--- src/rtl/kernel_run_sequencer_if.sv ---
// rtl/kernel_run_sequencer_if.sv - kernel start/done handshake plus result record stream
interface kernel_run_sequencer_if #(
    parameter int RUN_W   = 8,
    parameter int CYCLE_W = 32
);
    logic               start_port;
    logic               done_port;
    logic               compare_ok;
    logic               res_valid;
    logic               res_ready;
    logic [1:0]         res_status;
    logic [CYCLE_W-1:0] res_cycles;
    logic [RUN_W-1:0]   res_run_idx;

    modport master (
        output start_port, input done_port, input compare_ok,
        output res_valid, input res_ready,
        output res_status, output res_cycles, output res_run_idx
    );

    modport slave (
        input start_port, output done_port, output compare_ok,
        input res_valid, output res_ready,
        input res_status, input res_cycles, input res_run_idx
    );
endinterface

--- src/rtl/kernel_run_sequencer.sv ---
// rtl/kernel_run_sequencer.sv - back-to-back kernel runs with latency, watchdog and result FIFO
// Optional run statistics outputs (stat_min/stat_max/stat_total) under `define RUN_STATS_EN.
module kernel_run_sequencer #(
    parameter int RUN_W     = 8,
    parameter int CYCLE_W   = 32,
    parameter int TIMEOUT   = 200000000,
    parameter int RES_DEPTH = 4
) (
    input  logic                   clock,
    input  logic                   reset,
    input  logic                   cfg_start,
    input  logic [RUN_W-1:0]       cfg_num_runs,
    input  logic                   cfg_compare,
    output logic                   busy,
    output logic                   all_done,
    output logic                   timeout_flag,
    kernel_run_sequencer_if.master io
`ifdef RUN_STATS_EN
    ,
    output logic [CYCLE_W-1:0]       stat_min,
    output logic [CYCLE_W-1:0]       stat_max,
    output logic [CYCLE_W+RUN_W-1:0] stat_total
`endif
);
    localparam logic [2:0] S_IDLE   = 3'd0;
    localparam logic [2:0] S_LAUNCH = 3'd1;
    localparam logic [2:0] S_WAIT   = 3'd2;
    localparam logic [2:0] S_RECORD = 3'd3;
    localparam logic [2:0] S_FINISH = 3'd4;

    localparam logic [1:0] ST_FAIL    = 2'd0;
    localparam logic [1:0] ST_PASS    = 2'd1;
    localparam logic [1:0] ST_NOCHECK = 2'd2;
    localparam logic [1:0] ST_TIMEOUT = 2'd3;

    localparam int AW = $clog2(RES_DEPTH);
    localparam int EW = 2 + CYCLE_W + RUN_W;
    localparam logic [CYCLE_W-1:0] TMO     = CYCLE_W'(TIMEOUT);
    localparam logic [AW:0]        DEPTH_C = (AW+1)'(RES_DEPTH);

    logic [2:0]         state;
    logic [RUN_W-1:0]   num_runs, run_idx;
    logic               compare_en, aborted, rec_pushed, last_run;
    logic [CYCLE_W-1:0] cnt, cnt_inc, rec_cycles;
    logic [1:0]         rec_status, done_status;

    logic [EW-1:0]      mem [RES_DEPTH];
    logic [AW-1:0]      wr_ptr, rd_ptr;
    logic [AW:0]        count, count_next;
    logic               full, push, pop;

    assign cnt_inc     = cnt + CYCLE_W'(1);
    assign done_status = compare_en ? (io.compare_ok ? ST_PASS : ST_FAIL) : ST_NOCHECK;
    assign last_run    = aborted || (run_idx == num_runs - RUN_W'(1));

    assign full = (count == DEPTH_C);
    assign pop  = io.res_valid & io.res_ready;
    // A full FIFO still accepts the record when the consumer pops in the same cycle.
    assign push = (state == S_RECORD) && !rec_pushed && (!full || pop);

    always_comb begin
        count_next = count;
        if (push && !pop)      count_next = count + (AW+1)'(1);
        else if (pop && !push) count_next = count - (AW+1)'(1);
    end

    assign busy          = (state != S_IDLE);
    assign io.start_port = (state == S_LAUNCH);
    assign io.res_valid  = (count != '0);
    assign {io.res_status, io.res_cycles, io.res_run_idx} = io.res_valid ? mem[rd_ptr] : '0;

    always_ff @(posedge clock or negedge reset) begin
        if (!reset) begin
            state        <= S_IDLE;
            num_runs     <= '0;
            run_idx      <= '0;
            compare_en   <= 1'b0;
            aborted      <= 1'b0;
            rec_pushed   <= 1'b0;
            cnt          <= '0;
            rec_cycles   <= '0;
            rec_status   <= ST_FAIL;
            timeout_flag <= 1'b0;
            all_done     <= 1'b0;
        end else begin
            all_done <= (state == S_FINISH);
            case (state)
                S_IDLE: begin
                    if (cfg_start) begin
                        num_runs     <= cfg_num_runs;
                        compare_en   <= cfg_compare;
                        run_idx      <= '0;
                        aborted      <= 1'b0;
                        timeout_flag <= 1'b0;
                        state        <= (cfg_num_runs == '0) ? S_FINISH : S_LAUNCH;
                    end
                end
                S_LAUNCH: begin
                    cnt <= CYCLE_W'(1);
                    if (io.done_port) begin
                        rec_cycles <= CYCLE_W'(1);
                        rec_status <= done_status;
                        state      <= S_RECORD;
                    end else begin
                        state <= S_WAIT;
                    end
                end
                S_WAIT: begin
                    // cnt_inc is this cycle's latency; done takes priority over expiry.
                    cnt <= cnt_inc;
                    if (io.done_port) begin
                        rec_cycles <= cnt_inc;
                        rec_status <= done_status;
                        state      <= S_RECORD;
                    end else if (cnt_inc == TMO) begin
                        rec_cycles   <= TMO;
                        rec_status   <= ST_TIMEOUT;
                        timeout_flag <= 1'b1;
                        aborted      <= 1'b1;
                        state        <= S_RECORD;
                    end
                end
                S_RECORD: begin
                    // Hold here after the push until there is room for the next run's record.
                    if (push || rec_pushed) begin
                        if (last_run) begin
                            rec_pushed <= 1'b0;
                            state      <= S_FINISH;
                        end else if (count_next != DEPTH_C) begin
                            rec_pushed <= 1'b0;
                            run_idx    <= run_idx + RUN_W'(1);
                            state      <= S_LAUNCH;
                        end else begin
                            rec_pushed <= 1'b1;
                        end
                    end
                end
                S_FINISH: state <= S_IDLE;
                default:  state <= S_IDLE;
            endcase
        end
    end

    always_ff @(posedge clock or negedge reset) begin
        if (!reset) begin
            wr_ptr <= '0;
            rd_ptr <= '0;
            count  <= '0;
        end else begin
            if (push) wr_ptr <= wr_ptr + AW'(1);
            if (pop)  rd_ptr <= rd_ptr + AW'(1);
            count <= count_next;
        end
    end

    always_ff @(posedge clock) begin
        if (push) mem[wr_ptr] <= {rec_status, rec_cycles, run_idx};
    end

`ifdef RUN_STATS_EN
    always_ff @(posedge clock or negedge reset) begin
        if (!reset) begin
            stat_min   <= '0;
            stat_max   <= '0;
            stat_total <= '0;
        end else if (state == S_IDLE && cfg_start) begin
            stat_min   <= '1;
            stat_max   <= '0;
            stat_total <= '0;
        end else if (push && rec_status != ST_TIMEOUT) begin
            if (rec_cycles < stat_min) stat_min <= rec_cycles;
            if (rec_cycles > stat_max) stat_max <= rec_cycles;
            stat_total <= stat_total + (CYCLE_W+RUN_W)'(rec_cycles);
        end
    end
`endif
endmodule

--- src/flat_wrapper.sv ---
// flat-port wrapper written by rule: the top's interface ports become plain ports
module kernel_run_sequencer_flat 
#(
    parameter int RUN_W     = 8,
    parameter int CYCLE_W   = 32,
    parameter int TIMEOUT   = 200000000,
    parameter int RES_DEPTH = 4
)
  (clock, reset, cfg_start, cfg_num_runs, cfg_compare, busy, all_done, timeout_flag, io_start_port, io_done_port, io_compare_ok, io_res_valid, io_res_ready, io_res_status, io_res_cycles, io_res_run_idx);
  kernel_run_sequencer_if #(.RUN_W(RUN_W), .CYCLE_W(CYCLE_W)) io_i ();
  input  logic clock;
  input  logic reset;
  input  logic cfg_start;
  input  logic [RUN_W-1:0] cfg_num_runs;
  input  logic cfg_compare;
  output logic busy;
  output logic all_done;
  output logic timeout_flag;
  output wire logic [$bits(io_i.start_port)-1:0] io_start_port;
  input wire logic [$bits(io_i.done_port)-1:0] io_done_port;
  input wire logic [$bits(io_i.compare_ok)-1:0] io_compare_ok;
  output wire logic [$bits(io_i.res_valid)-1:0] io_res_valid;
  input wire logic [$bits(io_i.res_ready)-1:0] io_res_ready;
  output wire logic [$bits(io_i.res_status)-1:0] io_res_status;
  output wire logic [$bits(io_i.res_cycles)-1:0] io_res_cycles;
  output wire logic [$bits(io_i.res_run_idx)-1:0] io_res_run_idx;
  assign io_start_port = io_i.start_port;
  assign io_i.done_port = io_done_port;
  assign io_i.compare_ok = io_compare_ok;
  assign io_res_valid = io_i.res_valid;
  assign io_i.res_ready = io_res_ready;
  assign io_res_status = io_i.res_status;
  assign io_res_cycles = io_i.res_cycles;
  assign io_res_run_idx = io_i.res_run_idx;
  kernel_run_sequencer #(.RUN_W(RUN_W), .CYCLE_W(CYCLE_W), .TIMEOUT(TIMEOUT), .RES_DEPTH(RES_DEPTH)) u_core (.clock(clock), .reset(reset), .cfg_start(cfg_start), .cfg_num_runs(cfg_num_runs), .cfg_compare(cfg_compare), .busy(busy), .all_done(all_done), .timeout_flag(timeout_flag), .io(io_i));
endmodule
--- config.mk ---
export PLATFORM = asap7
export DESIGN_NAME = kernel_run_sequencer_flat
export DESIGN_NICKNAME = d
export VERILOG_FILES = /design/src/rtl/kernel_run_sequencer_if.sv /design/src/rtl/kernel_run_sequencer.sv /design/src/flat_wrapper.sv
export SDC_FILE = /design/constraint.sdc
export NUM_CORES = 1
export LEC_CHECK = 0
export ABC_AREA = 1
export ABC_CLOCK_PERIOD_IN_PS = 355
export BUFFER_PORTS_ARGS = -buffer_cell BUFx2_ASAP7_75t_R
export CAP_MARGIN = 20
export CORE_UTILIZATION = 23
export CORNER = BC
export DETAILED_ROUTE_END_ITERATION = 16
export GPL_TIMING_DRIVEN = 0
export SLEW_MARGIN = 0
export SYNTH_ARGS = -nofsm -noshare
export SYNTH_HDL_FRONTEND = slang
export SYNTH_SLANG_ARGS = --single-unit
--- constraint.sdc ---
# times in ps, capacitances in fF
create_clock -name clock -period 355 [get_ports clock]
set_clock_uncertainty 15 [all_clocks]
set_input_delay 53.25 -clock clock [delete_from_list [all_inputs] [get_ports clock]]
set_output_delay 53.25 -clock clock [all_outputs]
set_load 1 [all_outputs]
==> impl_metrics.ini, run 1 <==
[run_status]
status = finished clean

[place]
hpwl_mm = 3.446
port_buffers = 61
placed_cells = 1972
place_congestion = 0.5802

[cts]
h-tree-depth = 1
cts_resized = 0
cts_made_buffers = 16
holdBufCountCts = 21
clock-root-buffer = BUFx8
clk_pin_slew_worst_paths_ps = 13
cts_tree = done
clockBufferDepth = 3
clock_sinks = 264
worstSkewPairLatency_ps = 66
cts_setup_buffers = 0

[timing]
period_minus_slack_ps = 334.9
min_period_over_period = 0.9434
fmax_mhz = 2986
finalSetupViolCount = 0
rsz0062_at_grt = no
tns_ps = 0
report.final.slew_viol_count = 0
tightest_slew_ps = 84.68
max_slew_margin = 0.7354
hold_viol_final = 0

[detailed_routing]
num_vias = 13640
ant_nets = 0
wl_mm = 4.512
wl_m3_mm = 2.305
wl_m2_mm = 1.819
drt_pass1_iterations = 4
top_layer_used = M5
drtIter0Drc = 216
viasPerCell = 6.751
wl_m4_um = 294
post_drt_wl_per_cell_um = 2.233
drc = 0

[logic_synthesis]
synth.cell_area_um2 = 200.3
synth_comb_area_leader = compound AO/OA/AOI/OAI gates
ys_warn_count = 1
ys_types = 32
synth_ff_type = DFFHQNx1
synthCells = 1541
ys_ff_latch = 264
ys_top_cells_by_area = DFFHQNx1 24%, DFFASRHQNx1 18%, AO21x1 16%, NOR2x1 13%, NAND2x1 5.5%
synth_top_cell_area_share = 0.2445
synth-simple-area-share = 0.2337
seq_area_frac_synth = 0.4262
synthArstFlopShare = 0.3636
synth_compound_area_frac = 0.2549
syn_avg_cell_area_um2 = 0.1300
synthAdderAreaFrac = 0
synth_largest_area_cell = DFFHQNx1
synth-xor-area-share = 0.02162

[critical_path]
cp_data_required_time_ps = 389
criticalPathCategory = flip-flop to flip-flop
crit_fanout = 10
crit_path_end_kind = flip-flop
cp_cell_sequence = NOR2x2, NAND2x1, NOR2x2, NAND2x2, NOR2x1, XOR2x2, NAND2x1, NOR2x1, INVx1, NOR2x1, AOI21x1, NOR2x2, BUFx6f, OAI21x1
critPathArrivalTime_ps = 369
startpoint_type = flip-flop
slowest_stage = DFFASRHQNx1
critPathMaxStageDelay_ps = 57

[global_routing]
grt_pass1_vias = 12740
grt_usage = 0.05391
grt.overflow.total = 0
grt_pass1_wl_mm = 6.955
grt_max_degree = 42

[final_layout]
multi_input_area_um2 = 102.2
n_antenna_cell = 0
fillCellCount = 3753
layout_commonest_cell = AO21x1
nNetsFinal = 1753
drive_gt1_frac = 0.1579
fin_cells = 2021
syn2layout_area_growth_pct = 12.91
final_cell_mix = 368 x AO21x1, 287 x NOR2x1, 168 x DFFHQNx1
layout.area.seq_um2 = 85.38

[die]
die_height_um = 31.51
rows = 109
die_w_um = 31.51
coreArea_um2 = 867.7
initial_core_util = 0.2309
design.portCount = 62
dieArea_um2 = 993.0

[worst_hold_path]
holdCritPathClass = input pin to async pin

[power_and_ir_drop]
power.density_nw_per_um2 = 25070
p_leak_nw = 119.1
peakVddDrop_v = 0.005973

[job]
cap_violations = 0
[state kept, by name, summed over array words and instances, names as in the netlist]
signal,count
u_core.mem,168
u_core.cnt,32
u_core.rec_cycles,32
u_core.num_runs,8
u_core.run_idx,8
u_core.count,3
u_core.state,3
u_core.rd_ptr,2
u_core.rec_status,2
u_core.wr_ptr,2
u_core.all_done,1
u_core.compare_en,1
u_core.rec_pushed,1
u_core.timeout_flag,1
[per-layer routing]
layer  vias up  GRT usage
M1        5333          -
M2        7683     0.1260
M3         546     0.1163
M4          81   0.007987
M5           0   0.009684
M6           0          0
M7           -          0
[power breakdown]
part           leakage (nW)  switching, W  internal (W)
clock                  6.40      0.000436      0.000469
sequential             37.0      0.000294       0.00169
combinational          75.7       0.00153       0.00125
[cell usage after synthesis (all sizes together), types with 2 or more instances]
library cell	number
BUF	88
DFFASRHQN	96
NOR2	295
OA21	3
NOR3	8
XOR2	25
NAND2	133
AO22	3
XNOR2	2
OR2	2
NAND3	21
OAI21	51
AO32	6
INV	136
DFFHQN	168
AND3	19
OA211	13
AO21	368
AND2	12
AOI21	73
OR4	7
OAI22	9
[metrics by stage]
step	hold WS, ps	util	setup slack (ps)	area, um2	total power [W]
after global routing	4.972	0.2607	5.860	226.2	0.005868
after global placement	22.94	0.2500	26.25	216.9	0.004778
final	5.038	0.2607	20.09	226.2	0.005670
after floorplan	21.35	-	53.66	204.5	0.004256
after CTS	1.343	0.2607	20.17	226.2	0.005702
after detailed placement	23.50	0.2507	25.31	217.5	0.004805
[critical path: cells and delay by family, from the launching register on]
kind                      cells  cell delay [ps]
AOI/OAI and AO/OA             2               29
xor gates and xnor gates      1               24
buffers and inverters         2               32
DFF                           1               57
and+or+nand+nor               9              152
[final timing paths]
check,startpoint,endpoint,slack [ps],depth (start not counted)
max,u_core.cnt[1]$_DFFE_PN0P_,u_core.rec_cycles[30]$_DFFE_PN0P_,20,14
min,reset,u_core.num_runs[0]$_DFFE_PN0P_,5,4
max reg2reg,u_core.cnt[1]$_DFFE_PN0P_,u_core.rec_cycles[30]$_DFFE_PN0P_,20,14
min reg2reg,u_core.rec_cycles[29]$_DFFE_PN0P_,u_core.rec_cycles[29]$_DFFE_PN0P_,23,1
max in group asynchronous,reset,u_core.rec_cycles[29]$_DFFE_PN0P_,259,5
min in group clock,cfg_num_runs[7],u_core.num_runs[7]$_DFFE_PN0P_,7,4
[logic make-up after synthesis]
logic type             after synthesis
AND/OR/NAND/NOR                    498
XOR/XNOR                            27
other                                1
AO/OA/AOI/OAI                      527
buffers and inverters              224
flip-flops                         264
[area by class of cell]
| cell class | instances | area share |
|---|---|---|
| Multi-Input combinational cell | 1052 | 0.4519 |
| Sequential cell | 264 | 0.3775 |
| Tap cell | 273 | 0.03519 |
| Buffer | 88 | 0.02965 |
| Timing Repair Buffer | 84 | 0.02926 |
| Inverter | 136 | 0.02649 |
| Clock buffer | 20 | 0.02514 |
| Tie cell | 96 | 0.01856 |
| Clock inverter | 8 | 0.006381 |
(Power assumes the default switching activity.)
==> run 2, diff against run 1 <==
--- a/config.mk
+++ b/config.mk
@@ -9,10 +9,11 @@
 export ABC_CLOCK_PERIOD_IN_PS = 355
 export BUFFER_PORTS_ARGS = -buffer_cell BUFx2_ASAP7_75t_R
 export CAP_MARGIN = 20
-export CORE_UTILIZATION = 23
+export CORE_UTILIZATION = 31
 export CORNER = BC
 export DETAILED_ROUTE_END_ITERATION = 16
 export GPL_TIMING_DRIVEN = 0
+export RECOVER_POWER = 100
 export SLEW_MARGIN = 0
 export SYNTH_ARGS = -nofsm -noshare
 export SYNTH_HDL_FRONTEND = slang
==> run 2 against run 1 <==
Against the previous run:
- non-clock buffer count decreased by 2
- maximum frequency down 1.5%
- register-to-register slack got worse by 5 ps
- via count down 0.65%
- utilization grew 9.0 points
==> impl_metrics.ini, run 2 (synthesis gave the netlist of run 1 again) <==
[critical_path]
cp_data_required_time_ps = 389
criticalPathCategory = flip-flop to flip-flop
crit_path_end_kind = flip-flop
crit_fanout = 10
startpoint_type = flip-flop
critPathArrivalTime_ps = 374

[final_layout]
drive_gt1_frac = 0.1552
largest_reg_flops = 168
nNetsFinal = 1751
n_antenna_cell = 0
final_cell_mix = 368 x AO21x1, 288 x NOR2x1, 168 x DFFHQNx1
syn2layout_area_growth_pct = 11.65
reg_top3 = u_core.mem x168, u_core.cnt x32, u_core.rec_cycles x32
fin_area_um2 = 223.7
top_register = u_core.mem
layout_commonest_cell = AO21x1

[worst_hold_path]
holdCritPathClass = input pin to flip-flop

[detailed_routing]
wl_m3_mm = 2.178
drc = 0
wl_mm = 4.369
drtIter0Drc = 311
wl_m2_mm = 1.833
wl_m4_um = 274
viasPerCell = 6.849
drt_pass1_iterations = 4
ant_nets = 0
num_vias = 13550
post_drt_wl_per_cell_um = 2.208

[die]
design.portCount = 62
initial_core_util = 0.3143
coreArea_um2 = 637.3
die_height_um = 27.42
die_w_um = 27.42
dieArea_um2 = 751.9
rows = 93

[timing]
min_period_over_period = 0.9577
timing.final.ws_setup_ps = 15.01
fmax_mhz = 2941
hold_viol_final = 0
report.final.slew_viol_count = 0
period_minus_slack_ps = 340.0
rsz0062_at_grt = no
tightest_slew_ps = 143.1
tns_ps = 0
finalSetupViolCount = 0
max_slew_margin = 0.5530

[power_and_ir_drop]
p_leak_nw = 118.0
power.density_nw_per_um2 = 25120
fin_total_pwr_w = 0.005618
peakVddDrop_v = 0.005852

[global_routing]
grt_max_degree = 43
grt.overflow.total = 0
grt_pass1_vias = 12290
grt_pass1_wl_mm = 6.715
grt_usage = 0.06857

[cts]
clock_sinks = 264
clk_pin_slew_worst_paths_ps = 17
clock-root-buffer = BUFx8
clockBufferDepth = 3
worstSkewPairLatency_ps = 67
h-tree-depth = 1
cts_tree = done
cts_made_buffers = 16

[place]
preCtsSetupSlack_ps = 24.84
hpwl_mm = 3.290
place_area_um2 = 216.4
place_congestion = 0.5651
port_buffers = 61

[run_status]
status = finished clean

[job]
cap_violations = 0
[run 2: cell count changes in the layout (fill, tap and decap cells not counted), sizes merged]
cell | previous run | this run
BUF | 192 | 191
CKINVDC | 3 | 1
INV | 141 | 142
[run 2: final cells by class]
type | instances | area, um2
fillers | 3044 | 413.6
multi-input cells | 1052 | 102.1
flip-flops and latches | 264 | 85.38
well taps | 233 | 6.794
plain buffers | 88 | 6.663
repair buffers | 82 | 5.978
inverters | 136 | 5.978
clock buffers | 21 | 5.715
tie cells | 96 | 4.199
clock inverters | 7 | 0.8748
[run 2: where the power goes]
group          internal (W)  switching (W)  leakage, nW  total [W]
sequential          0.00169       0.000293         37.0    0.00198
combinational       0.00125        0.00151         74.8    0.00275
clock              0.000464       0.000420         6.17   0.000885
total               0.00340        0.00222          118    0.00562
[run 2: through the flow]
stage,instances,hold WS [ps],utilization
finish,1979,4.128,0.3510
floorplan,1636,21.35,-
global route,1979,2.024,0.3510
detailed placement,1932,23.22,0.3395
CTS,1979,2.601,0.3520
global placement,1930,23.13,0.3385
[run 2: final timing paths]
check	start	end	slack [ps]	cells after the start
worst max-delay path	u_core.cnt[10]$_DFFE_PN0P_	u_core.rec_cycles[26]$_DFFE_PN0P_	15	14
worst min-delay path	cfg_compare	u_core.compare_en$_DFFE_PN0P_	4	4
worst max register to register	u_core.cnt[10]$_DFFE_PN0P_	u_core.rec_cycles[26]$_DFFE_PN0P_	15	14
worst min register to register	u_core.rec_cycles[30]$_DFFE_PN0P_	u_core.rec_cycles[30]$_DFFE_PN0P_	23	1
max in group asynchronous	reset	u_core.rec_cycles[26]$_DFFE_PN0P_	180	5
min in group asynchronous	reset	u_core.num_runs[1]$_DFFE_PN0P_	12	4
[run 2: routing by layer]
metal | part of all wire | up-vias | track usage
M7 | 0 | - | 0
M3 | 0.50 | 575 | 0.1434
M2 | 0.42 | 7579 | 0.1682
M4 | 0.063 | 71 | 0.008338
M6 | 0 | 0 | 0
M5 | 0.019 | 0 | 0.01145
M1 | - | 5329 | -
[run 2: worst max-delay path, stage by stage (launching register included)]
cell	delay, ps
DFFASRHQNx1	58
NOR2x1	24
NAND2x1	21
NOR2x1	20
NAND2x2	19
NOR2x1	16
XOR2x2	24
NAND2x1	9
NOR2x1	13
INVx1	10
NOR2x1	15
AOI21x1	14
NOR2x1	21
BUFx6f	25
OAI21x1	10
[run 2: what timing repair did]
item	4_1_cts	5_1_grt
hold buffers	19	0
endpoints found under the hold margin	28	0
setup buffers	0	0
resized for setup	0	0
setup endpoints to repair	0	0
==> run 3, diff against run 2 <==
--- a/config.mk
+++ b/config.mk
@@ -13,6 +13,7 @@
 export CORNER = BC
 export DETAILED_ROUTE_END_ITERATION = 16
 export GPL_TIMING_DRIVEN = 0
+export HOLD_SLACK_MARGIN = 5.0
 export RECOVER_POWER = 100
 export SLEW_MARGIN = 0
 export SYNTH_ARGS = -nofsm -noshare
==> run 3 against run 2 <==
Against the previous run:
- sequential cell count did not move
- sequential share of layout area fell by 0.099 points
- worst setup slack got worse by 0.078 ps
- clock-buffer cell count did not move
- die area did not move
- critical path depth did not move
- maximum frequency barely moved
- combinational power barely moved
==> impl_metrics.ini, run 3 (synthesis gave the netlist of run 1 again) <==
[critical_path]
crit_buf_inv = 2
crit_top_cell = NOR2x1
cp_data_required_time_ps = 389
crit_fanout = 10
critPathArrivalTime_ps = 374
path_depth = 14
path_delay_family = simple AND/OR/NAND/NOR gates
criticalPathCategory = flip-flop to flip-flop
startpoint_type = flip-flop
crit_path_end_kind = flip-flop
critPathMaxStageDelay_ps = 58
reg2regPathDepth = 14
slowest_stage = DFFASRHQNx1
cp_cell_sequence = NOR2x1, NAND2x1, NOR2x1, NAND2x2, NOR2x1, XOR2x2, NAND2x1, NOR2x1, INVx1, NOR2x1, AOI21x1, NOR2x1, BUFx6f, OAI21x1

[final_layout]
drive_gt1_frac = 0.1591
fin_cells = 1987
n_antenna_cell = 0
syn2layout_area_growth_pct = 11.94
largest_reg_flops = 168
top_register = u_core.mem
nNetsFinal = 1759
layout_commonest_cell = AO21x1
reg_top3 = u_core.mem x168, u_core.cnt x32, u_core.rec_cycles x32
final_cell_mix = 368 x AO21x1, 288 x NOR2x1, 173 x BUFx2
fin_area_um2 = 224.3

[power_and_ir_drop]
netSwitchingPower_w = 0.002219
fin_total_pwr_w = 0.005620
seq_power_share = 0.353
peakVddDrop_v = 0.005855
swShare = 0.3948
p_leak_nw = 118.4
p_comb_frac = 0.490
clockPowerShare = 0.157
power.density_nw_per_um2 = 25060
intPower_w = 0.003401

[timing]
timing.final.ws_setup_ps = 14.94
max_slew_margin = 0.5647
min_period_over_period = 0.9579
rsz0062_at_grt = no
tightest_slew_ps = 139.3
finalSetupViolCount = 0
hold_viol_final = 0
period_minus_slack_ps = 340.1
tns_ps = 0
report.final.slew_viol_count = 0
fmax_mhz = 2941

[die]
die_height_um = 27.42
die_w_um = 27.42
coreArea_um2 = 637.3
rows = 93
design.portCount = 62
dieArea_um2 = 751.9
initial_core_util = 0.3143

[cts]
cts_resized = 0
worstSkewPairLatency_ps = 68
h-tree-depth = 1
clock-root-buffer = BUFx8
clk_pin_slew_worst_paths_ps = 18
cts_made_buffers = 16
clockBufferDepth = 3
cts_tree = done
clock_sinks = 264

[global_routing]
grt_pass1_vias = 12350
grt_max_degree = 43
grt.overflow.total = 0
grt_pass1_wl_mm = 6.730
grt_usage = 0.06871

[place]
placed_cells = 1932
hpwl_mm = 3.290
place_congestion = 0.5651
place_area_um2 = 216.4
preCtsSetupSlack_ps = 24.84
port_buffers = 61

[detailed_routing]
drt_pass1_iterations = 5
drc = 0
ant_nets = 0
viasPerCell = 6.855
wl_mm = 4.377
wl_m4_um = 285
num_vias = 13620
drtIter0Drc = 335
wl_m2_mm = 1.828
post_drt_wl_per_cell_um = 2.203
wl_m3_mm = 2.175

[run_status]
status = finished clean

[worst_hold_path]
holdCritPathClass = input pin to flip-flop
min_path_cells = 4

[job]
cap_violations = 0
run 3: area by class of cell:
cell class	instances	area (um2)
plain buffers	88	6.663
clock buffers	21	5.715
clock inverters	7	0.8748
fillers	3042	413.0
inverters	136	5.978
multi-input cells	1052	102.1
flip-flops and latches	264	85.38
well taps	233	6.794
tie cells	96	4.199
repair buffers	90	6.561
run 3: through the flow:
stage	util	hold slack [ps]
4_1_cts	0.3527	5.336
6_report	0.3519	6.513
3_5_place_dp	0.3395	23.22
5_1_grt	0.3519	5.036
3_3_place_gp	0.3385	23.13
2_1_floorplan	-	21.35
run 3: worst reg2reg max path: stages (launching register included):
cell and delay [ps]:
DFFASRHQNx1 58, NOR2x1 25, NAND2x1 21, NOR2x1 20
NAND2x2 19, NOR2x1 17, XOR2x2 24, NAND2x1 9
NOR2x1 13, INVx1 10, NOR2x1 15, AOI21x1 15
NOR2x1 21, BUFx6f 25, OAI21x1 13
run 3: timing repair:
action                    4_1_cts  5_1_grt
hold endpoints to repair       28        2
hold buffers                   25        2
setup buffers                   0        0
run 3: power groups by stage:
stage                     Clock [W]  Sequential (W)  Combinational (W)
after floorplan                   0         0.00198            0.00228
after detailed placement          0         0.00201            0.00277
final                      0.000885         0.00198            0.00275
after CTS                  0.000898         0.00198            0.00279
after global routing       0.000929         0.00200            0.00289
after global placement            0         0.00201            0.00275
run 3: per-layer routing:
layer,vias to the layer above,part of all wire,global-route usage
M2,7575,0.42,0.1684
M5,0,0.020,0.01145
M6,0,0,0
M4,78,0.065,0.008338
M1,5345,-,-
M7,-,0,0
M3,622,0.50,0.1439
run 3: worst paths after layout:
| kind | start | end | slack, ps |
|---|---|---|---|
| min in group asynchronous | reset | u_core.num_runs[1]$_DFFE_PN0P_ | 24 |
| setup / recovery | u_core.cnt[10]$_DFFE_PN0P_ | u_core.rec_cycles[26]$_DFFE_PN0P_ | 15 |
| hold reg to reg | u_core.rec_cycles[30]$_DFFE_PN0P_ | u_core.rec_cycles[30]$_DFFE_PN0P_ | 23 |
| max in group asynchronous | reset | u_core.rec_cycles[26]$_DFFE_PN0P_ | 169 |
| setup reg to reg | u_core.cnt[10]$_DFFE_PN0P_ | u_core.rec_cycles[26]$_DFFE_PN0P_ | 15 |
| hold / removal | cfg_num_runs[3] | u_core.num_runs[3]$_DFFE_PN0P_ | 7 |
